--- src/rtl/sata_link_rx_frame_pkg.sv ---
// rtl/sata_link_rx_frame_pkg.sv - shared SATA link types, CRC constants and rx-frame FSM states
package sata_link_rx_frame_pkg;

  typedef enum logic [4:0] {
    is_none, is_dat, is_sof, is_eof, is_hold, is_holda, is_align, is_cont,
    is_r_ip, is_x_rdy, is_wtrm, is_r_rdy, is_r_ok, is_r_err, is_sync, is_err,
    is_dmat, is_pmreq_p, is_pmreq_s, is_pmack, is_pmnak
  } sata_p_t;

  localparam logic [31:0] SATA_CRC_INIT = 32'h52325032;
  localparam logic [31:0] SATA_CRC_POLY = 32'h04C11DB7;

  typedef enum logic [1:0] {RX_IDLE, RX_RECV, RX_DROP} rx_state_t;

endpackage

--- src/rtl/sata_link_crc.sv ---
// rtl/sata_link_crc.sv - combinational 32-bit-parallel CRC-32 step, MSB-first, shared with the TX framer
module sata_link_crc
  import sata_link_rx_frame_pkg::*;
#(
  parameter logic [31:0] POLY = SATA_CRC_POLY
) (
  input  logic [31:0] crc_in,
  input  logic [31:0] dat,
  output logic [31:0] crc_out
);

  logic [31:0] c;

  always_comb begin
    c = crc_in;
    for (int i = 31; i >= 0; i--) begin
      c = {c[30:0], 1'b0} ^ ((c[31] ^ dat[i]) ? POLY : 32'h0);
    end
    crc_out = c;
  end

endmodule

--- src/rtl/sata_link_rx_frame.sv ---
// rtl/sata_link_rx_frame.sv - SOF/EOF frame extractor with CRC strip and sop/eop/err payload stream
// Optional per-outcome frame counters: define SATA_LINK_RX_STAT_EN.
module sata_link_rx_frame
  import sata_link_rx_frame_pkg::*;
#(
  parameter int          MAX_DW   = 2049,
  parameter logic [31:0] CRC_INIT = SATA_CRC_INIT
) (
  input  logic        clk,
  input  logic        rst,
  input  sata_p_t     dat_type,
  input  logic [31:0] dat_i,
  input  logic        m_afull,
  output logic        m_vld,
  output logic [31:0] m_dat,
  output logic        m_sop,
  output logic        m_eop,
  output logic        m_err,
  output logic        hold_req,
  output logic        st_vld,
  output logic        st_crc_err,
  output logic        st_abort,
  output logic [11:0] st_len
`ifdef SATA_LINK_RX_STAT_EN
  ,
  output logic [31:0] st_good_cnt,
  output logic [31:0] st_crc_cnt,
  output logic [31:0] st_abort_cnt
`endif
);

  if (MAX_DW < 1 || MAX_DW > 4095) begin : g_max_dw_chk
    $error("MAX_DW must be within 1..4095");
  end

  localparam logic [11:0] MAX_DW_W = 12'(MAX_DW);

  function automatic logic [11:0] sat_inc(input logic [11:0] v);
    return (v == 12'hFFF) ? v : v + 12'd1;
  endfunction

  rx_state_t   state_q, state_d;
  logic [31:0] h0_q, h0_d, h1_q, h1_d, crc_q, crc_d, crc_step;
  logic [1:0]  cnt_q, cnt_d;
  logic [11:0] len_q, len_d, dcnt_q, dcnt_d;
  logic        sop_q, sop_d;
  logic        m_vld_d, m_sop_d, m_eop_d, m_err_d, hold_req_d;
  logic [31:0] m_dat_d;
  logic        st_vld_d, st_crc_err_d, st_abort_d;
  logic [11:0] st_len_d;
  logic        do_abort, do_fresh;

  sata_link_crc u_crc (
    .crc_in  (crc_q),
    .dat     (h0_q),
    .crc_out (crc_step)
  );

  always_ff @(posedge clk or posedge rst) begin
    if (rst) begin
      state_q    <= RX_IDLE;
      h0_q       <= '0;
      h1_q       <= '0;
      crc_q      <= CRC_INIT;
      cnt_q      <= '0;
      len_q      <= '0;
      dcnt_q     <= '0;
      sop_q      <= 1'b0;
      m_vld      <= 1'b0;
      m_dat      <= '0;
      m_sop      <= 1'b0;
      m_eop      <= 1'b0;
      m_err      <= 1'b0;
      hold_req   <= 1'b0;
      st_vld     <= 1'b0;
      st_crc_err <= 1'b0;
      st_abort   <= 1'b0;
      st_len     <= '0;
    end else begin
      state_q    <= state_d;
      h0_q       <= h0_d;
      h1_q       <= h1_d;
      crc_q      <= crc_d;
      cnt_q      <= cnt_d;
      len_q      <= len_d;
      dcnt_q     <= dcnt_d;
      sop_q      <= sop_d;
      m_vld      <= m_vld_d;
      m_dat      <= m_dat_d;
      m_sop      <= m_sop_d;
      m_eop      <= m_eop_d;
      m_err      <= m_err_d;
      hold_req   <= hold_req_d;
      st_vld     <= st_vld_d;
      st_crc_err <= st_crc_err_d;
      st_abort   <= st_abort_d;
      st_len     <= st_len_d;
    end
  end

  always_comb begin
    state_d      = state_q;
    h0_d         = h0_q;
    h1_d         = h1_q;
    crc_d        = crc_q;
    cnt_d        = cnt_q;
    len_d        = len_q;
    dcnt_d       = dcnt_q;
    sop_d        = sop_q;
    m_vld_d      = 1'b0;
    m_dat_d      = '0;
    m_sop_d      = 1'b0;
    m_eop_d      = 1'b0;
    m_err_d      = 1'b0;
    st_vld_d     = 1'b0;
    st_crc_err_d = 1'b0;
    st_abort_d   = 1'b0;
    st_len_d     = '0;
    hold_req_d   = (state_q == RX_RECV) && m_afull;
    do_abort     = 1'b0;
    do_fresh     = 1'b0;

    case (state_q)
      RX_IDLE: begin
        if (dat_type == is_sof) begin
          state_d  = RX_RECV;
          do_fresh = 1'b1;
        end
      end
      RX_RECV: begin
        case (dat_type)
          is_dat: begin
            if (dcnt_q == MAX_DW_W) begin
              do_abort = 1'b1;
              state_d  = RX_DROP;
            end else begin
              dcnt_d = dcnt_q + 12'd1;
              // h1 always holds the newest word, so the final one is the CRC
              if (cnt_q == 2'd2) begin
                m_vld_d = 1'b1;
                m_sop_d = !sop_q;
                m_dat_d = h0_q;
                sop_d   = 1'b1;
                crc_d   = crc_step;
                h0_d    = h1_q;
                h1_d    = dat_i;
                len_d   = sat_inc(len_q);
              end else if (cnt_q == 2'd1) begin
                h1_d  = dat_i;
                cnt_d = 2'd2;
              end else begin
                h0_d  = dat_i;
                cnt_d = 2'd1;
              end
            end
          end
          is_eof: begin
            state_d  = RX_IDLE;
            st_vld_d = 1'b1;
            if (cnt_q == 2'd2) begin
              m_vld_d      = 1'b1;
              m_sop_d      = !sop_q;
              m_eop_d      = 1'b1;
              m_dat_d      = h0_q;
              m_err_d      = (crc_step != h1_q);
              st_crc_err_d = (crc_step != h1_q);
              st_len_d     = sat_inc(len_q);
            end else begin
              st_abort_d = 1'b1;
            end
          end
          is_sync, is_err: begin
            do_abort = 1'b1;
            state_d  = RX_IDLE;
          end
          is_dmat: begin
            do_abort = 1'b1;
            state_d  = RX_DROP;
          end
          is_sof: begin
            do_abort = 1'b1;
            do_fresh = 1'b1;
          end
          default: ;
        endcase
      end
      RX_DROP: begin
        if (dat_type == is_eof || dat_type == is_sync) begin
          state_d = RX_IDLE;
        end else if (dat_type == is_sof) begin
          state_d  = RX_RECV;
          do_fresh = 1'b1;
        end
      end
      default: state_d = RX_IDLE;
    endcase

    if (do_abort) begin
      st_vld_d   = 1'b1;
      st_abort_d = 1'b1;
      st_len_d   = len_q;
      if (sop_q) begin
        m_vld_d = 1'b1;
        m_eop_d = 1'b1;
        m_err_d = 1'b1;
        m_dat_d = '0;
      end
    end
    if (do_fresh) begin
      crc_d  = CRC_INIT;
      cnt_d  = '0;
      len_d  = '0;
      dcnt_d = '0;
      sop_d  = 1'b0;
    end
  end

`ifdef SATA_LINK_RX_STAT_EN
  always_ff @(posedge clk or posedge rst) begin
    if (rst) begin
      st_good_cnt  <= '0;
      st_crc_cnt   <= '0;
      st_abort_cnt <= '0;
    end else if (st_vld) begin
      if (st_abort)        st_abort_cnt <= st_abort_cnt + 32'd1;
      else if (st_crc_err) st_crc_cnt   <= st_crc_cnt + 32'd1;
      else                 st_good_cnt  <= st_good_cnt + 32'd1;
    end
  end
`endif

endmodule

--- config.mk ---
export PLATFORM = asap7
export DESIGN_NAME = sata_link_rx_frame
export DESIGN_NICKNAME = d
export VERILOG_FILES = /design/src/rtl/sata_link_rx_frame_pkg.sv /design/src/rtl/sata_link_crc.sv /design/src/rtl/sata_link_rx_frame.sv
export SDC_FILE = /design/constraint.sdc
export NUM_CORES = 1
export LEC_CHECK = 0
export BUFFER_PORTS_ARGS = -buffer_cell BUFx2_ASAP7_75t_R
export CAP_MARGIN = 5
export CORE_UTILIZATION = 50
export CORNER = TC
export DETAILED_ROUTE_END_ITERATION = 8
export HOLD_SLACK_MARGIN = 5.0
export PLACE_DENSITY_LB_ADDON = 0.3
export REMOVE_ABC_BUFFERS = 1
export SETUP_SLACK_MARGIN = 20.0
export SLEW_MARGIN = 10
export SYNTH_ARGS = -nofsm -noshare
export SYNTH_HDL_FRONTEND = slang
export SYNTH_SLANG_ARGS = --single-unit
--- constraint.sdc ---
# times in ps, capacitances in fF
create_clock -name clk -period 843 [get_ports clk]
set_clock_uncertainty 20 [all_clocks]
set_input_delay 126.45 -clock clk [delete_from_list [all_inputs] [get_ports clk]]
set_output_delay 126.45 -clock clk [all_outputs]
set_load 5 [all_outputs]
--- asap7_excerpts/config.mk ---
# From asap7/config.mk (excerpt)
# The design's config.mk overrides what is set with ?=.
export DONT_USE_CELLS          = *x1p*_ASAP7* *xp*_ASAP7*
export DONT_USE_CELLS          += SDF* ICG*
export MIN_ROUTING_LAYER       ?= M2
export MIN_CLK_ROUTING_LAYER   ?= M4
export MAX_ROUTING_LAYER       ?= M7
--- asap7_excerpts/tech.lef ---
# From asap7/lef/asap7_tech_1x_201209.lef (excerpt)
LAYER M1
  TYPE ROUTING ;
  DIRECTION VERTICAL ;
  PITCH 0.036 ;
  WIDTH 0.018 ;
END M1
LAYER M2
  TYPE ROUTING ;
  DIRECTION HORIZONTAL ;
  WIDTH 0.018 ;
  PITCH 0.045 0.036 ;
END M2
LAYER M3
  TYPE ROUTING ;
  DIRECTION VERTICAL ;
  PITCH 0.036 ;
  WIDTH 0.018 ;
END M3
LAYER M4
  TYPE ROUTING ;
  DIRECTION HORIZONTAL ;
  PITCH 0.048 ;
  WIDTH 0.024 ;
END M4
LAYER M5
  TYPE ROUTING ;
  DIRECTION VERTICAL ;
  PITCH 0.048 ;
  WIDTH 0.024 ;
END M5
LAYER M6
  TYPE ROUTING ;
  DIRECTION HORIZONTAL ;
  PITCH 0.064 ;
  WIDTH 0.032 ;
END M6
LAYER M7
  TYPE ROUTING ;
  DIRECTION VERTICAL ;
  PITCH 0.064 ;
  WIDTH 0.032 ;
  TYPE ROUTING ;
  DIRECTION VERTICAL ;
END M7
# From asap7/lef/asap7sc7p5t_28_R_1x_220121a.lef (excerpt)
SITE asap7sc7p5t
  CLASS CORE ;
  SIZE 0.054 BY 0.270 ;
END asap7sc7p5t
--- asap7_excerpts/setRC.tcl ---
# From asap7/setRC.tcl (excerpt)
# kohm/um and fF/um, for estimates until the routed wires are extracted.
set_layer_rc -layer M2 -resistance 4.62311E-02 -capacitance 1.84542E-01
set_layer_rc -layer M3 -resistance 3.63251E-02 -capacitance 1.53955E-01
set_layer_rc -layer M4 -resistance 2.03083E-02 -capacitance 1.89434E-01
set_layer_rc -layer M5 -resistance 1.93005E-02 -capacitance 1.71593E-01
set_layer_rc -layer M6 -resistance 1.18619E-02 -capacitance 1.76146E-01
set_layer_rc -layer M7 -resistance 1.25311E-02 -capacitance 1.47030E-01
set_wire_rc -signal -resistance 3.23151E-02 -capacitance 1.73323E-01
set_wire_rc -clock -resistance 5.13971E-02 -capacitance 1.44549E-01
--- asap7_excerpts/cells.lib ---
/* Excerpt of the cell library that the flow read, with its values unchanged. It holds, for a
   selection of cell families, the type with the most instances after synthesis of run 1. It also
   covers part of the worst setup path after layout of run 1. Delay tables are given for some arcs
   of that path, cut to the rows and columns near its slews and loads. Where several tables fit an
   arc's edges, the slowest sets its delay; tables that set no delay on this path are left out. The
   other tables are samples, cut to their first index points. All files have the units and
   conditions of the first. Other cells, attributes and tables are omitted. */
/* asap7/lib/NLDM/asap7sc7p5t_INVBUF_RVT_TT_nldm_220122.lib.gz */
library (asap7sc7p5t_INVBUF_RVT_TT_nldm_211120) {
  delay_model : table_lookup;
  capacitive_load_unit (1,ff);
  leakage_power_unit : "1pW";
  time_unit : "1ps";
  voltage_unit : "1V";
  nom_temperature : 25;
  nom_voltage : 0.7;
  operating_conditions (PVT_0P7V_25C) {
    process : 1;
    temperature : 25;
    voltage : 0.7;
  }
  cell (INVx1_ASAP7_75t_R) {
    area : 0.04374;
    leakage_power () {
      value : 51.1588;
    }
    pin (Y) {
      direction : output;
      function : "!A";
    }
    pin (A) {
      direction : input;
      capacitance : 0.619928;
    }
  }
}
/* asap7/lib/NLDM/asap7sc7p5t_OA_RVT_TT_nldm_211120.lib.gz */
library (asap7sc7p5t_OA_RVT_TT_nldm_211120) {
  lu_table_template (delay_template_7x7_x1) {
    variable_1 : input_net_transition;
    variable_2 : total_output_net_capacitance;
  }
  cell (OA21x2_ASAP7_75t_R) {
    area : 0.10206;
    leakage_power () {
      value : 177.822;
    }
    pin (Y) {
      direction : output;
      function : "(A1 * B) + (A2 * B)";
      timing () {
        related_pin : "A2";
        timing_sense : positive_unate;
        timing_type : combinational;
        cell_fall (delay_template_7x7_x1) {
          index_1 ("5, 10, 20, 40");
          index_2 ("1.44, 2.88");
          values ( \
            "23.7496, 27.2029", \
            "25.1128, 28.5773", \
            "28.2634, 31.7266", \
            "34.282, 37.7652" \
          );
        }
      }
    }
    pin (A1) {
      direction : input;
      capacitance : 0.554684;
    }
    pin (A2) {
      direction : input;
      capacitance : 0.584891;
    }
    pin (B) {
      direction : input;
      capacitance : 0.572654;
    }
  }
}
/* asap7/lib/NLDM/asap7sc7p5t_SEQ_RVT_TT_nldm_220123.lib */
library (asap7sc7p5t_SEQ_RVT_TT_nldm_220123) {
  lu_table_template (delay_template_7x7) {
    variable_1 : input_net_transition;
    variable_2 : total_output_net_capacitance;
  }
  power_lut_template (passive_power_template_7x1) {
    variable_1 : input_transition_time;
  }
  cell (DFFASRHQNx1_ASAP7_75t_R) {
    area : 0.37908;
    leakage_power () {
      value : 288.555;
    }
    pin (QN) {
      direction : output;
      function : "IQN";
      timing () {
        related_pin : "CLK";
        timing_sense : non_unate;
        timing_type : rising_edge;
        cell_fall (delay_template_7x7) {
          index_1 ("5, 10, 20");
          index_2 ("2.88, 5.76, 11.52");
          values ( \
            "67.2161, 80.6453, 102.26", \
            "68.9454, 82.3745, 103.994", \
            "72.3062, 85.7377, 107.359" \
          );
        }
      }
    }
    pin (CLK) {
      direction : input;
      capacitance : 0.462899;
      internal_power () {
        when : "(!D * !RESETN * !SETN * !QN)";
        rise_power (passive_power_template_7x1) {
          index_1 ("5, 10, 20");
          values ( \
            "0.267014, 0.264108, 0.259228" \
          );
        }
      }
    }
    pin (D) {
      direction : input;
      capacitance : 0.561679;
    }
    pin (RESETN) {
      direction : input;
      capacitance : 0.73979;
    }
    pin (SETN) {
      direction : input;
      capacitance : 1.07945;
    }
    ff (IQN,IQNN) {
      clear : "!SETN";
      clocked_on : "CLK";
      next_state : "!D";
      preset : "!RESETN";
    }
  }
}
/* asap7/lib/NLDM/asap7sc7p5t_SIMPLE_RVT_TT_nldm_211120.lib.gz */
library (asap7sc7p5t_SIMPLE_RVT_TT_nldm_211120) {
  lu_table_template (delay_template_7x7_x1) {
    variable_1 : input_net_transition;
    variable_2 : total_output_net_capacitance;
  }
  power_lut_template (power_template_7x7_x1) {
    variable_1 : input_transition_time;
    variable_2 : total_output_net_capacitance;
  }
  cell (NAND2x1_ASAP7_75t_R) {
    area : 0.08748;
    leakage_power () {
      value : 91.2355;
    }
    pin (Y) {
      direction : output;
      function : "(!A) + (!B)";
    }
    pin (A) {
      direction : input;
      capacitance : 0.990183;
    }
    pin (B) {
      direction : input;
      capacitance : 0.990331;
    }
  }
  cell (OR5x1_ASAP7_75t_R) {
    area : 0.11664;
    pin (Y) {
      direction : output;
      function : "(A) + (B) + (C) + (D) + (E)";
      timing () {
        related_pin : "E";
        timing_sense : positive_unate;
        timing_type : combinational;
        cell_fall (delay_template_7x7_x1) {
          index_1 ("10, 20, 40");
          index_2 ("1.44, 2.88");
          values ( \
            "51.051, 58.3369", \
            "52.9409, 60.2208", \
            "56.1852, 63.4548" \
          );
        }
      }
    }
    pin (A) {
      direction : input;
      capacitance : 0.516661;
    }
    pin (B) {
      direction : input;
      capacitance : 0.469667;
    }
    pin (C) {
      direction : input;
      capacitance : 0.468006;
    }
    pin (D) {
      direction : input;
      capacitance : 0.468636;
    }
    pin (E) {
      direction : input;
      capacitance : 0.505944;
    }
  }
  cell (XNOR2x1_ASAP7_75t_R) {
    area : 0.17496;
    pin (Y) {
      direction : output;
      function : "(A * B) + (!A * !B)";
      timing () {
        related_pin : "A";
        timing_sense : positive_unate;
        timing_type : combinational;
        when : "B";
        cell_rise (delay_template_7x7_x1) {
          index_1 ("40, 80");
          index_2 ("1.44, 2.88, 5.76, 11.52, 23.04");
          values ( \
            "30.9303, 34.5007, 40.7418, 52.4325, 75.2284", \
            "38.1069, 41.7571, 48.1008, 59.8694, 82.8203" \
          );
        }
      }
      timing () {
        related_pin : "A";
        timing_sense : negative_unate;
        timing_type : combinational;
        when : "!B";
        cell_rise (delay_template_7x7_x1) {
          index_1 ("20, 40, 80");
          index_2 ("1.44, 2.88, 5.76, 11.52");
          values ( \
            "17.8738, 23.5471, 34.9191, 57.1598", \
            "23.2889, 30.1788, 41.5299, 63.6486", \
            "30.7346, 39.7912, 54.3285, 77.2247" \
          );
        }
      }
      timing () {
        related_pin : "B";
        timing_sense : positive_unate;
        timing_type : combinational;
        when : "A";
        cell_fall (delay_template_7x7_x1) {
          index_1 ("5, 10, 20, 40");
          index_2 ("0.72, 1.44, 2.88, 5.76, 11.52");
          values ( \
            "17.3507, 19.8004, 24.2503, 32.6754, 49.1452", \
            "19.1761, 21.5968, 26.0556, 34.4887, 50.9703", \
            "22.696, 25.1206, 29.5674, 38.0097, 54.4997", \
            "28.4958, 30.9651, 35.5032, 43.9435, 60.4816" \
          );
        }
      }
    }
    pin (A) {
      direction : input;
      capacitance : 1.51956;
    }
    pin (B) {
      direction : input;
      capacitance : 1.51635;
    }
  }
  cell (XNOR2x2_ASAP7_75t_R) {
    area : 0.16038;
    leakage_power () {
      value : 236.537;
    }
    pin (Y) {
      direction : output;
      function : "(A * B) + (!A * !B)";
      internal_power () {
        related_pin : "B";
        when : "!A";
        rise_power (power_template_7x7_x1) {
          index_1 ("5, 10, 20");
          index_2 ("1.44, 2.88");
          values ( \
            "0.489691, 0.497529", \
            "0.485732, 0.493245", \
            "0.479902, 0.487415" \
          );
        }
      }
    }
    pin (A) {
      direction : input;
      capacitance : 0.972655;
    }
    pin (B) {
      direction : input;
      capacitance : 0.940348;
    }
  }
  cell (XOR2x2_ASAP7_75t_R) {
    area : 0.16038;
    pin (Y) {
      direction : output;
      function : "(A * !B) + (!A * B)";
      timing () {
        related_pin : "A";
        timing_sense : negative_unate;
        timing_type : combinational;
        when : "B";
        cell_rise (delay_template_7x7_x1) {
          index_1 ("20, 40");
          index_2 ("5.76, 11.52");
          values ( \
            "47.3287, 59.2474", \
            "52.5525, 64.4496" \
          );
        }
      }
    }
    pin (A) {
      direction : input;
      capacitance : 0.920837;
    }
    pin (B) {
      direction : input;
      capacitance : 0.972031;
    }
  }
}
# Word level (Yosys, flattened, before mapping)
# Cells that the tools add are included.
word_totals:
  ff_bits: 177
  out_inout_bits: 52
  wordCells: 229
classes:
  addsub: 2
  eq_ne: 18
  n_mux: 109
  n_bitwise: 65
  n_reduce_logical: 17
ops:
  columns: ["op", "count"]
  rows:
  - ["bitwise XOR 32 bit", 32]
  - ["2-to-1 mux 27 bit", 32]
  - ["2-to-1 mux 32 bit", 14]
  - ["2-to-1 mux 12 bit", 14]
  - ["case mux 32 bit (2 select lines)", 1]
  - ["2-to-1 mux 1 bit", 33]
  - ["inequality test 32 bit", 1]
  - ["bitwise XOR 1 bit", 32]
  - ["adder 12 x 1 -> 12 bit, second input constant", 2]
  - ["== test 12 bit, second input constant", 2]
  - ["2-to-1 mux 2 bit", 9]
  - ["AND reduction 4 bit", 4]
  - ["case mux 2 bit (3 select lines)", 2]
  - ["== test 5 x 2 -> 1 bit, second input constant", 2]
  - ["== test 5 x 4 -> 1 bit, second input constant", 2]
  - ["case mux 1 bit (2 select lines)", 4]
  - ["nonzero test 2 bit", 4]
  - ["inequality test 2 bit, second input constant", 3]
  - ["== test 5 x 1 -> 1 bit, second input constant", 1]
  - ["== test 5 bit, second input constant", 1]
  - ["== test 2 x 1 -> 1 bit, second input constant", 2]
  - ["== test 2 bit, second input constant", 2]
  - ["inequality test 4 x 2 -> 1 bit, second input constant", 1]
  - ["OR reduction 4 bit", 1]
  - ["other kinds (10)", 10]

# Depth between registers and ports, before layout
# Gate-level depths: netlist of run 1.
logic_depth:
  depth_word: 102
  depth_mapped: 14
  depth_no_buf: 14

# By module
# A second synthesis of run 1 with hierarchy kept.
unflattened:
  hier_cells: 1180
  area_unflattened_um2: 177.380
modules_own_cells:
  columns: ["mod", "instances", "cells_each", "area_per_inst_um2"]
  rows:
  - ["sata_link_rx_frame", 1, 884, 129.675]
  - ["sata_link_crc", 1, 296, 47.706]

# Least setup slack after synthesis of run 1
# Ideal clock, no wire load.
synth_path:
  path_type: "reg-to-reg"
  start: "register h0_q[29]"
  end: "register m_err"
  setup_time_ps: 8.3
  arrival_ps: 625.6
  required_time_ps: 814.7
  slack_ps: 189.1
  path_stages_with_launch: 15
  n_path_buf: 0
  synth_period_minus_slack_ps: 653.9
  cell_sequence: "DFFASRHQNx1 XOR2x2 XNOR2x2 XNOR2x1 XNOR2x1 XNOR2x1 XOR2x2 XNOR2x1 XNOR2x1 XNOR2x2 XNOR2x1 XNOR2x1 OR5x1 OR5x1 OA21x2"
synth_via:
  elab_chain_len: 46
  word_cells_on_any_way: 72
synth_lines:
  columns: ["item", "line_no", "source"]
  rows:
  - ["from (decl)", "sata_link_rx_frame.sv:43", "logic [31:0] h0_q, h0_d, h1_q, h1_d, crc_q, crc_d, crc_step;"]
  - ["from (signal assigned)", "sata_link_rx_frame.sv:62", "h0_q <= '0;"]
  - ["from (signal assigned)", "sata_link_rx_frame.sv:81", "h0_q <= h0_d;"]
  - ["bitwise XOR 1 bit *", "sata_link_crc.sv:17", "c = {c[30:0], 1'b0} ^ ((c[31] ^ dat[i]) ? POLY : 32'h0);"]
  - ["2-to-1 mux 27 bit *", "sata_link_crc.sv:17", null]
  - ["bitwise XOR 32 bit * (6 in a row)", "sata_link_crc.sv:17", null]
  - ["bitwise XOR 1 bit / bitwise XOR 32 bit (equally long branches)", "sata_link_crc.sv:17", null]
  - ["2-to-1 mux 27 bit / bitwise XOR 32 bit (equally long branches)", "sata_link_crc.sv:17", null]
  - ["bitwise XOR 32 bit * (6 in a row)", "sata_link_crc.sv:17", null]
  - ["bitwise XOR 1 bit / bitwise XOR 32 bit (equally long branches)", "sata_link_crc.sv:17", null]
  - ["2-to-1 mux 27 bit / bitwise XOR 32 bit (equally long branches)", "sata_link_crc.sv:17", null]
  - ["[20 not listed]", null, null]
  - ["bitwise XOR 32 bit * (2 in a row)", "sata_link_crc.sv:17", null]
  - ["inequality test 32 bit *", "sata_link_rx_frame.sv:165", "m_err_d = (crc_step != h1_q);"]
  - ["2-to-1 mux 1 bit *", "sata_link_rx_frame.sv:160", "if (cnt_q == 2'd2) begin"]
  - ["2-to-1 mux 1 bit *", "sata_link_rx_frame.sv:131", "case (dat_type)"]
  - ["2-to-1 mux 1 bit *", "sata_link_rx_frame.sv:123", "case (state_q)"]
  - ["2-to-1 mux 1 bit", "sata_link_rx_frame.sv:202", "if (sop_q) begin"]
  - ["2-to-1 mux 1 bit *", "sata_link_rx_frame.sv:198", "if (do_abort) begin"]
  - ["net m_err_d", "sata_link_rx_frame.sv:47", "logic m_vld_d, m_sop_d, m_eop_d, m_err_d, hold_req_d;"]
  - ["to (signal assigned)", "sata_link_rx_frame.sv:92", "m_err <= m_err_d;"]
  - ["to (decl)", "sata_link_rx_frame.sv:18", "output logic m_err,"]
# Mark *: on every way through the listed nets, which the timed path passes. The rest lies on a longest branch.
# A chain may end at the register's enable or synchronous reset.

# Final worst setup path of run 1
layout_path:
  start: "register h0_q[26]"
  end: "register m_err"
layout_via:
  elab_chain_len: 43
  word_cells_on_any_way: 63
layout_lines:
  columns: ["item", "line_no"]
  rows:
  - ["bitwise XOR 1 bit *", "sata_link_crc.sv:17"]
  - ["2-to-1 mux 27 bit *", "sata_link_crc.sv:17"]
  - ["bitwise XOR 32 bit * (6 in a row)", "sata_link_crc.sv:17"]
  - ["bitwise XOR 1 bit", "sata_link_crc.sv:17"]
  - ["2-to-1 mux 27 bit", "sata_link_crc.sv:17"]
  - ["bitwise XOR 32 bit * (6 in a row)", "sata_link_crc.sv:17"]
  - ["bitwise XOR 1 bit", "sata_link_crc.sv:17"]
  - ["2-to-1 mux 27 bit", "sata_link_crc.sv:17"]
  - ["[16 not listed]", null]
  - ["bitwise XOR 32 bit * (3 in a row)", "sata_link_crc.sv:17"]
  - ["inequality test 32 bit *", "sata_link_rx_frame.sv:165"]
  - ["2-to-1 mux 1 bit *", "sata_link_rx_frame.sv:160"]
  - ["2-to-1 mux 1 bit *", "sata_link_rx_frame.sv:131"]
  - ["2-to-1 mux 1 bit *", "sata_link_rx_frame.sv:123"]
  - ["2-to-1 mux 1 bit", "sata_link_rx_frame.sv:202"]
  - ["2-to-1 mux 1 bit *", "sata_link_rx_frame.sv:198"]
  - ["net m_err_d", "sata_link_rx_frame.sv:47"]
# Marked as above.

# The excerpt's cells in the synthesized netlist of run 1
synth_cells_by_type:
  columns: ["cell_type", "count", "area_um2"]
  rows:
  - ["XNOR2x2", 234, 37.529]
  - ["DFFASRHQNx1", 177, 67.097]
  - ["INVx1", 93, 4.068]
  - ["NAND2x1", 83, 7.261]
  - ["XOR2x2", 81, 12.991]
  - ["OA21x2", 51, 5.205]
  - ["XNOR2x1", 31, 5.424]
  - ["OR5x1", 4, 0.467]
  - ["other types (22)", 332, 33.126]
  - ["total", 1086, 173.167]

# Cell delays on the worst setup path of the routed design of run 1
# Extracted parasitics: loads include the wires, and delays are computed at the effective capacitance, not at the whole load.
layout_path_start:
  path_type: "reg-to-reg"
  launch_clk_at_ps: 87.3
layout_path_arcs:
  columns: ["cell_type", "arc", "edges", "input_wire_delay_ps", "in_slew_ps", "fanout", "output_load_fF", "cell_delay_ps", "out_arrival_ps"]
  rows:
  - ["DFFASRHQNx1", "CLK->QN", "rise->fall", 0.0, 17.6, 3, 4.08, 77.0, 164.3]
  - ["XNOR2x1", "A->Y", "fall->rise", 0.3, 47.7, 7, 8.04, 52.2, 216.8]
  - ["XNOR2x2", "B->Y", "rise->fall", 1.7, 81.7, 2, 2.65, 50.9, 269.3]
  - ["XNOR2x1", "B->Y", "fall->fall", 0.1, 17.0, 5, 5.94, 37.1, 306.6]
  - ["XNOR2x1", "A->Y", "fall->fall", 0.9, 44.0, 4, 4.92, 41.0, 348.4]
  - ["XNOR2x1", "A->Y", "fall->fall", 0.6, 42.6, 2, 2.01, 32.4, 381.4]
  - ["XOR2x2", "A->Y", "fall->rise", 0.1, 23.6, 8, 9.14, 54.7, 436.3]
  - ["XNOR2x1", "A->Y", "rise->rise", 0.4, 47.6, 5, 5.78, 42.0, 478.7]
  - ["XNOR2x1", "A->Y", "rise->rise", 0.5, 60.8, 3, 3.10, 38.6, 517.8]
  - ["XNOR2x2", "B->Y", "rise->fall", 0.3, 40.7, 8, 9.02, 57.2, 575.3]
  - ["XNOR2x1", "B->Y", "fall->fall", 0.5, 39.4, 2, 2.40, 33.7, 609.6]
  - ["XNOR2x1", "B->Y", "fall->fall", 0.3, 26.0, 1, 0.82, 24.8, 634.6]
  - ["OR5x1", "E->Y", "fall->fall", 0.1, 15.7, 2, 1.55, 52.6, 687.3]
  - ["OR5x1", "D->Y", "fall->fall", 0.2, 22.6, 1, 0.67, 48.0, 735.5]
  - ["OA21x2", "A2->Y", "fall->fall", 0.0, 15.4, 1, 0.73, 25.1, 760.7]
layout_path_end:
  arrival_ps: 760.7
  required_time_ps: 902.9
  slack_ps: 142.1

==> flow_summary.json, run 1 <==
{
  "worstHoldStart": "m_afull",
  "crit_required_ps": 903,
  "htree_num_levels": 4,
  "grt.total_usage": 0.09736,
  "seqCellArea_um2": 67.10,
  "drtPass1Iterations": 3,
  "drt_iter0_markers": 203,
  "synthToLayoutAreaGrowth_pct": 12.41,
  "syn_inst": 1086,
  "cts_setup_buffers": 0,
  "max_slew_margin": 0.1765,
  "synth_area_per_cell_um2": 0.1595,
  "drv_cap": 0,
  "setup_ws_ps": 142.1,
  "grt_pass1_wl_um": 5214,
  "rsz0062_at_grt": "false",
  "outcome": "complete, no violations",
  "clock_sinks": 177,
  "synth.distinct_cells": 30,
  "fin_crit_ps": 700.9,
  "cts_max_path_buffers": 2,
  "drive_above_1_share": 0.4166,
  "r2r_start": "h0_q[26]$_DFFE_PP0P_",
  "vias_per_cell": 7.100,
  "die-height_um": 20.61,
  "grt_max_degree": 75,
  "hold_depth": 2,
  "multiInputGateArea_um2": 98.84,
  "post_drt_wl_per_cell_um": 2.265,
  "clk_latency_ps": 89,
  "final-setup-viol-count": 0,
  "place_hpwl_um": 2572,
  "tightest_slew_ps": 263.5,
  "antenna_cells": 0,
  "num_vias": 10540,
  "worstPathArrival_ps": 761,
  "totalWireLength_um": 3364,
  "max_freq_mhz": 1427,
  "fp.dieW_um": 20.61,
  "final_nets": 1376,
  "cts_tree": "built",
  "start_util": 0.5077,
  "slew_violations": 0,
  "placementRows": 68,
  "cts_resized": 0,
  "final_core_util": 0.5708,
  "crit_buf_inv": 0,
  "design_area_um2": 194.7,
  "ant_nets": 0,
  "drc": 0,
  "holdCritPathClass": "input pin to register",
  "cp_top_family": "XOR/XNOR gates",
  "ff2ff_path_depth": 14,
  "worstPathCellList": "XNOR2x1 > XNOR2x2 > XNOR2x1 > XNOR2x1 > XNOR2x1 > XOR2x2 > XNOR2x1 > XNOR2x1 > XNOR2x2 > XNOR2x1 > XNOR2x1 > OR5x1 > OR5x1 > OA21x2",
  "root_buffer": "BUFx4",
  "cp_max_fo": 8,
  "path_common_cell": "XNOR2x1",
  "r2r_slack_ps": 142,
  "final-hold-violation-count": 0,
  "dieArea_um2": 424.8,
  "hold_end": "hold_req$_DFF_PP0_",
  "gp_congestion": 0.6133,
  "pre_cts_ws_ps": 152.4,
  "synth.ff_latch_count": 177,
  "grt.overflow.total": 0,
  "synth_area_um2": 173.2,
  "tns_ps": 0,
  "clk_pin_slew_ps": 18,
  "crit_path_max_incr_delay_ps": 77,
  "numCtsBuffers": 17,
  "grt_pass1_vias": 9415,
  "end_kind": "register",
  "r2r-end": "m_err$_DFF_PP0_",
  "holdBufCountCts": 0,
  "seq_area_frac_synth": 0.3875,
  "placed_area_um2": 189.1,
  "portBuffers": 91,
  "cp-start-kind": "register",
  "io_pins": 92,
  "crit_type": "register to register",
  "slowest_stage": "DFFASRHQNx1",
  "coreArea_um2": 341.1,
  "timing.final.crit_share": 0.8314,
  "ys_warn_count": 1,
  "fillers": 1691
}
## through the flow
step                hold WS, ps  std cells
floorplan                 37.08       1219
global placement          38.78       1453
detailed placement        39.32       1453
CTS                       30.48       1485
global route              28.33       1485
finish                    33.98       1485
## per-layer routing
metal  wire [um]  share of wire  track usage
M7             0              0            0
M6             0              0            0
M5            62          0.018      0.01860
M4           289          0.086      0.02322
M3          1690           0.50       0.1959
M2          1321           0.39       0.2379
## layout make-up
type | instances | area share
Clock inverter | 14 | 0.01109
Inverter | 93 | 0.02112
Clock buffer | 18 | 0.01768
Sequential cell | 177 | 0.3447
Tap cell | 136 | 0.02037
Multi-Input combinational cell | 772 | 0.5078
Timing Repair Buffer | 98 | 0.03753
Tie cell | 177 | 0.03977
## logic make-up after synthesis
logic type	Yosys count	share of synthesized area
xor+xnor	347	0.3241
compound gates	214	0.1371
simple gates	211	0.1095
flops	177	0.3875
buf+inv	136	0.04159
other cells	1	0.0002526
## registers in the layout (all words and copies together), names as in the netlist
signal	cells
crc_q	32
h0_q	32
h1_q	32
m_dat	32
dcnt_q	12
len_q	12
st_len	12
cnt_q	2
state_q	2
hold_req	1
m_eop	1
m_err	1
m_sop	1
m_vld	1
sop_q	1
st_abort	1
st_crc_err	1
st_vld	1
## placed cells by master, fill, tap and decap left out, drive strengths merged
cell | netlist | layout
AND2 | 8 | 8
AND3 | 25 | 25
AND4 | 5 | 5
AND5 | 2 | 2
AO21 | 39 | 39
AO22 | 11 | 11
AOI21 | 37 | 37
AOI211 | 2 | 2
AOI22 | 6 | 6
BUF | 43 | 116
CKINVDC | 0 | 3
DFFASRHQN | 177 | 177
INV | 93 | 104
NAND2 | 83 | 83
NAND3 | 2 | 2
NOR2 | 38 | 38
OA21 | 51 | 51
OA211 | 42 | 42
OA22 | 1 | 1
OA222 | 1 | 1
OAI21 | 20 | 20
OAI22 | 4 | 4
OR2 | 12 | 12
OR3 | 24 | 24
OR4 | 8 | 8
OR5 | 4 | 4
TIEHI | 1 | 177
XNOR2 | 265 | 265
XOR2 | 82 | 82
## how the worst max path moves through the flow
stage | from | end | slack [ps] | cells after the start
6_report | h0_q[26]$_DFFE_PP0P_ | m_err$_DFF_PP0_ | 142 | 14
5_1_grt | h0_q[26]$_DFFE_PP0P_ | m_err$_DFF_PP0_ | 133 | 14
4_1_cts | h0_q[26]$_DFFE_PP0P_ | m_err$_DFF_PP0_ | 147 | 14
3_5_place_dp | h0_q[26]$_DFFE_PP0P_ | m_err$_DFF_PP0_ | 152 | 14
3_3_place_gp | h0_q[26]$_DFFE_PP0P_ | m_err$_DFF_PP0_ | 165 | 14
2_1_floorplan | rst | crc_q[12]$_DFFE_PP1P_ | 7 | 1
## cells in the mapped netlist
cell type / instances / area, um^2
AOI22x1: 6 / 0.8748
XOR2x2: 81 / 12.99
AND3x1: 25 / 2.187
OR2x2: 12 / 1.050
AND2x2: 8 / 0.6998
AND4x1: 5 / 0.5103
INVx1: 93 / 4.068
BUFx2: 43 / 3.135
NAND2x1: 83 / 7.261
AOI21x1: 37 / 4.316
XOR2x1: 1 / 0.1750
AOI211x1: 2 / 0.3499
OA211x2: 42 / 4.899
TIEHIx1: 1 / 0.04374
OR3x1: 24 / 2.100
NAND3x1: 2 / 0.3208
OR5x1: 4 / 0.4666
XNOR2x1: 31 / 5.424
OA22x2: 1 / 0.1458
AO22x1: 11 / 1.443
OR4x1: 8 / 0.8165
DFFASRHQNx1: 177 / 67.10
OA21x2: 51 / 5.205
NOR2x1: 38 / 3.324
OAI22x1: 4 / 0.5832
OA222x2: 1 / 0.1750
AND5x1: 2 / 0.2333
AO21x1: 39 / 3.412
XNOR2x2: 234 / 37.53
OAI21x1: 20 / 2.333
Power of run 1 is left out: the tool's default activity adds up to more than one toggle a clock period on the data nets, which glitch-free logic cannot reach.
==> inputs of run 2 (changes only) <==
- clock period: 843 -> 630 ps (I/O delays scaled with it)
==> flow_summary.json, run 2 (same netlist as run 1, synthesis figures left out) <==
{
  "grt_pass1_wl_um": 5323,
  "drv_cap": 0,
  "clk_latency_ps": 89,
  "holdCritPathClass": "input pin to register",
  "io_pins": 92,
  "antenna_cells": 0,
  "root_buffer": "BUFx4",
  "hold_end": "h1_q[21]$_DFFE_PP0P_",
  "placementRows": 68,
  "r2r_start": "h0_q[27]$_DFFE_PP0P_",
  "final-setup-viol-count": 1,
  "worstHoldStart": "dat_i[21]",
  "worstPathCellList": "XNOR2x1 > XNOR2x2 > XNOR2x2 > XNOR2x2 > XOR2x2 > XOR2x2 > XOR2x2 > XNOR2x2 > XNOR2x2 > XNOR2x2 > XNOR2x1 > OR5x1 > OR5x1 > OA21x2",
  "grt_pass1_vias": 9863,
  "cp_top_family": "XOR/XNOR gates",
  "path_common_cell": "XNOR2x2",
  "dieArea_um2": 424.8,
  "fin_crit_ps": 632.0,
  "gp_congestion": 0.6094,
  "final_common_cell": "XNOR2x2",
  "hold_depth": 2,
  "synthToLayoutAreaGrowth_pct": 18.41,
  "die-height_um": 20.61,
  "cp_max_fo": 4,
  "max_freq_mhz": 1582,
  "slowest_stage": "DFFASRHQNx1",
  "worstPathArrival_ps": 693,
  "clk_pin_slew_ps": 18,
  "clock_sinks": 177,
  "place_hpwl_um": 2617,
  "final-hold-violation-count": 0,
  "final_nets": 1493,
  "timing.final.crit_share": 1.003,
  "cp-start-kind": "register",
  "ff2ff_path_depth": 14,
  "coreArea_um2": 341.1,
  "start_util": 0.5077,
  "hold_ws_ps": 10.48,
  "numCtsBuffers": 17,
  "grt.overflow.total": 0,
  "crit_buf_inv": 0,
  "grt_max_degree": 72,
  "totalWireLength_um": 3449,
  "cts_max_path_buffers": 2,
  "ant_nets": 0,
  "portBuffers": 91,
  "crit_path_max_incr_delay_ps": 69,
  "drt_iter0_markers": 226,
  "crit_type": "register to register",
  "stdcell_count": 1602,
  "grt.total_usage": 0.09913,
  "outcome": "finished, violations left",
  "drive_above_1_share": 0.4632,
  "crit_required_ps": 691,
  "r2r-end": "m_err$_DFF_PP0_",
  "num_vias": 11030,
  "dp.cells": 1520,
  "violations": "setup timing",
  "drc": 0,
  "rsz0062_at_grt": "true",
  "htree_num_levels": 4,
  "setup_ws_ps": -2.000,
  "r2r_slack_ps": -2,
  "vias_per_cell": 6.884,
  "drtPass1Iterations": 4,
  "fp.dieW_um": 20.61,
  "end_kind": "register",
  "final_cell_mix": "XNOR2x2, DFFASRHQNx1, TIEHIx1",
  "cts_tree": "built",
  "post_drt_wl_per_cell_um": 2.153,
  "max_slew_margin": 0.3414,
  "slew_violations": 0,
  "tightest_slew_ps": 210.7,
  "startpoint": "h0_q[27]$_DFFE_PP0P_"
}
## run 2: worst max path at each step
stage                            end  cells after the start
2_1_floorplan  crc_q[12]$_DFFE_PP1P_                      1
3_3_place_gp         m_err$_DFF_PP0_                     14
3_5_place_dp         m_err$_DFF_PP0_                     14
4_1_cts              m_err$_DFF_PP0_                     15
5_1_grt              m_err$_DFF_PP0_                     14
6_report             m_err$_DFF_PP0_                     14
## run 2: metrics by stage
stage                     setup slack (ps)  TNS [ps]  area (um^2)  utilization
final                               -2.000    -2.000        205.1       0.6012
after floorplan                     -174.3     -3702        177.7            -
after CTS                            2.616         0        203.7       0.5973
after detailed placement            -7.649    -7.649        195.0       0.5719
after global routing                -11.70    -16.33        205.1       0.6012
after global placement              -4.869    -4.869        195.0       0.5719
## run 2: repair_timing
item                       CTS  global route
setup buffers               33             7
gates resized for setup      2             1
hold buffers                 1             9
pin swaps                   38            24
setup endpoints to repair    2             2
hold endpoints to repair     1             9
## run 2: layer usage
metal | routed length, um | track usage | vias to the layer above
M5 | 66 | 0.01831 | 2
M3 | 1745 | 0.2045 | 656
M4 | 312 | 0.02586 | 69
M7 | 0 | 0 | -
M2 | 1324 | 0.2343 | 6280
M6 | 0 | 0 | 0
M1 | - | - | 4021
## run 2: final cells by class
cell class | instances | area (um^2)
Clock inverter | 13 | 1.881
Inverter | 93 | 4.112
Sequential cell | 177 | 67.10
Timing Repair Buffer | 215 | 17.80
Tie cell | 177 | 7.742
Fill cell | 1676 | 136.0
Multi-Input combinational cell | 772 | 98.84
Tap cell | 136 | 3.966
Clock buffer | 19 | 3.616
Power of run 2 is left out for the same reason.
==> inputs of run 3 (changes only) <==
- clock period: 630 -> 581 ps (I/O delays scaled with it)
==> flow_summary.json, run 3 (same netlist as run 1, synthesis figures left out) <==
{
  "outcome": "finished, violations left",
  "violations": "setup timing",
  "rsz0062_at_grt": "true",
  "hold_ws_ps": 8.128,
  "highest_layer": "M5",
  "r2r_slack_ps": -50,
  "path_common_cell": "XNOR2x2",
  "tns_ps": -121.0,
  "drive_above_1_share": 0.5003,
  "cts_tree": "built",
  "drv_cap": 0,
  "antenna_cells": 0,
  "htree_num_levels": 4,
  "m2_length_um": 1363,
  "worstPathArrival_ps": 691,
  "placed_area_um2": 204.6,
  "wl_m3_um": 1839,
  "cp-start-kind": "register",
  "drtPass1Iterations": 4,
  "place_hpwl_um": 2733,
  "crit_required_ps": 642,
  "drc": 0,
  "cts_max_path_buffers": 2,
  "grt.overflow.total": 0,
  "max_freq_mhz": 1586,
  "holdCritPathClass": "input pin to asynchronous set/reset pin",
  "grt.total_usage": 0.1022,
  "cp_max_fo": 6,
  "worstPathCellList": "XNOR2x1 > XNOR2x2 > XNOR2x1 > XNOR2x2 > XOR2x2 > XOR2x2 > BUFx6f > XOR2x2 > XNOR2x2 > XNOR2x2 > OR2x2 > AO21x1 > OR5x1 > OR5x1 > OA21x2",
  "end_kind": "register",
  "slew_violations": 0,
  "vias_per_cell": 6.755,
  "final_cell_mix": "XNOR2x2, BUFx3, DFFASRHQNx1, TIEHIx1, BUFx2",
  "design_area_um2": 214.8,
  "totalWireLength_um": 3565,
  "ant_nets": 0,
  "final-setup-viol-count": 6,
  "setup_ws_ps": -49.64,
  "tightest_slew_ps": 264.0,
  "crit_path_max_incr_delay_ps": 68,
  "grt_max_degree": 75,
  "fin_crit_ps": 630.6,
  "clock_sinks": 177,
  "die-height_um": 20.61,
  "wl_m4_um": 318,
  "clk_latency_ps": 91,
  "timing.final.crit_share": 1.085,
  "grt_pass1_vias": 10370,
  "crit_type": "register to register",
  "max_slew_margin": 0.1750,
  "slowest_stage": "DFFASRHQNx1",
  "synthToLayoutAreaGrowth_pct": 24.05,
  "io_pins": 92,
  "post_drt_wl_per_cell_um": 2.084,
  "start_util": 0.5077,
  "fp.dieW_um": 20.61,
  "coreArea_um2": 341.1,
  "clk_pin_slew_ps": 19,
  "num_vias": 11560,
  "grt_pass1_wl_um": 5497,
  "numCtsBuffers": 17,
  "root_buffer": "BUFx4",
  "final_nets": 1603,
  "final_common_cell": "XNOR2x2",
  "dieArea_um2": 424.8,
  "final-hold-violation-count": 0,
  "gp_congestion": 0.6155,
  "placementRows": 68,
  "portBuffers": 91,
  "drt_iter0_markers": 251
}
run 3: worst paths after layout:
check                                       from  cells after the start               endpoint
setup / recovery           crc_q[30]$_DFFE_PP1P_                     15        m_err$_DFF_PP0_
hold / removal                               rst                      2    m_dat[12]$_DFF_PP0_
setup reg to reg           crc_q[30]$_DFFE_PP1P_                     15        m_err$_DFF_PP0_
hold reg to reg            crc_q[17]$_DFFE_PP1P_                      1  crc_q[17]$_DFFE_PP1P_
max in group asynchronous                    rst                      3  crc_q[29]$_DFFE_PP0P_
min in group clk                       dat_i[17]                      3   h1_q[17]$_DFFE_PP0P_
run 3: cell type report:
cell class	instances	area (um^2)
repair buffers	325	27.48
multi-input cells	772	98.84
flip-flops and latches	177	67.10
fillers	1659	126.2
clock inverters	12	1.823
tie cells	177	7.742
inverters	93	4.112
well taps	136	3.966
clock buffers	19	3.747
run 3: worst max-delay path, delay by kind of cell, from the launching register on:
| kind | cells | cell delay [ps] |
|---|---|---|
| xor+xnor | 9 | 339 |
| simple gates | 3 | 122 |
| flops | 1 | 68 |
| compound gates | 2 | 46 |
| buf+inv | 1 | 21 |
run 3: per-layer routing:
layer / GRT usage / vias up
M7: 0 / -
M6: 0 / 0
M1: - / 4237
M2: 0.2430 / 6567
M4: 0.02577 / 63
M5: 0.01575 / 0
M3: 0.2129 / 690
run 3: metrics by stage:
step                      utilization  setup slack, ps  instances
after floorplan                     -           -216.0       1219
after global placement         0.6000           -38.11       1627
after detailed placement       0.6000           -43.13       1627
after CTS                      0.6275           -47.25       1703
after global routing           0.6298           -60.44       1711
final                          0.6298           -49.64       1711
run 3: timing repair:
item | 4_1_cts | 5_1_grt
gates cloned | 0 | 0
hold endpoints to repair | 33 | 1
endpoints found under the setup margin | 8 | 13
hold buffers | 33 | 1
pin swaps | 26 | 28
gates resized for setup | 9 | 3
setup buffers | 12 | 7
Power of run 3 is left out for the same reason.
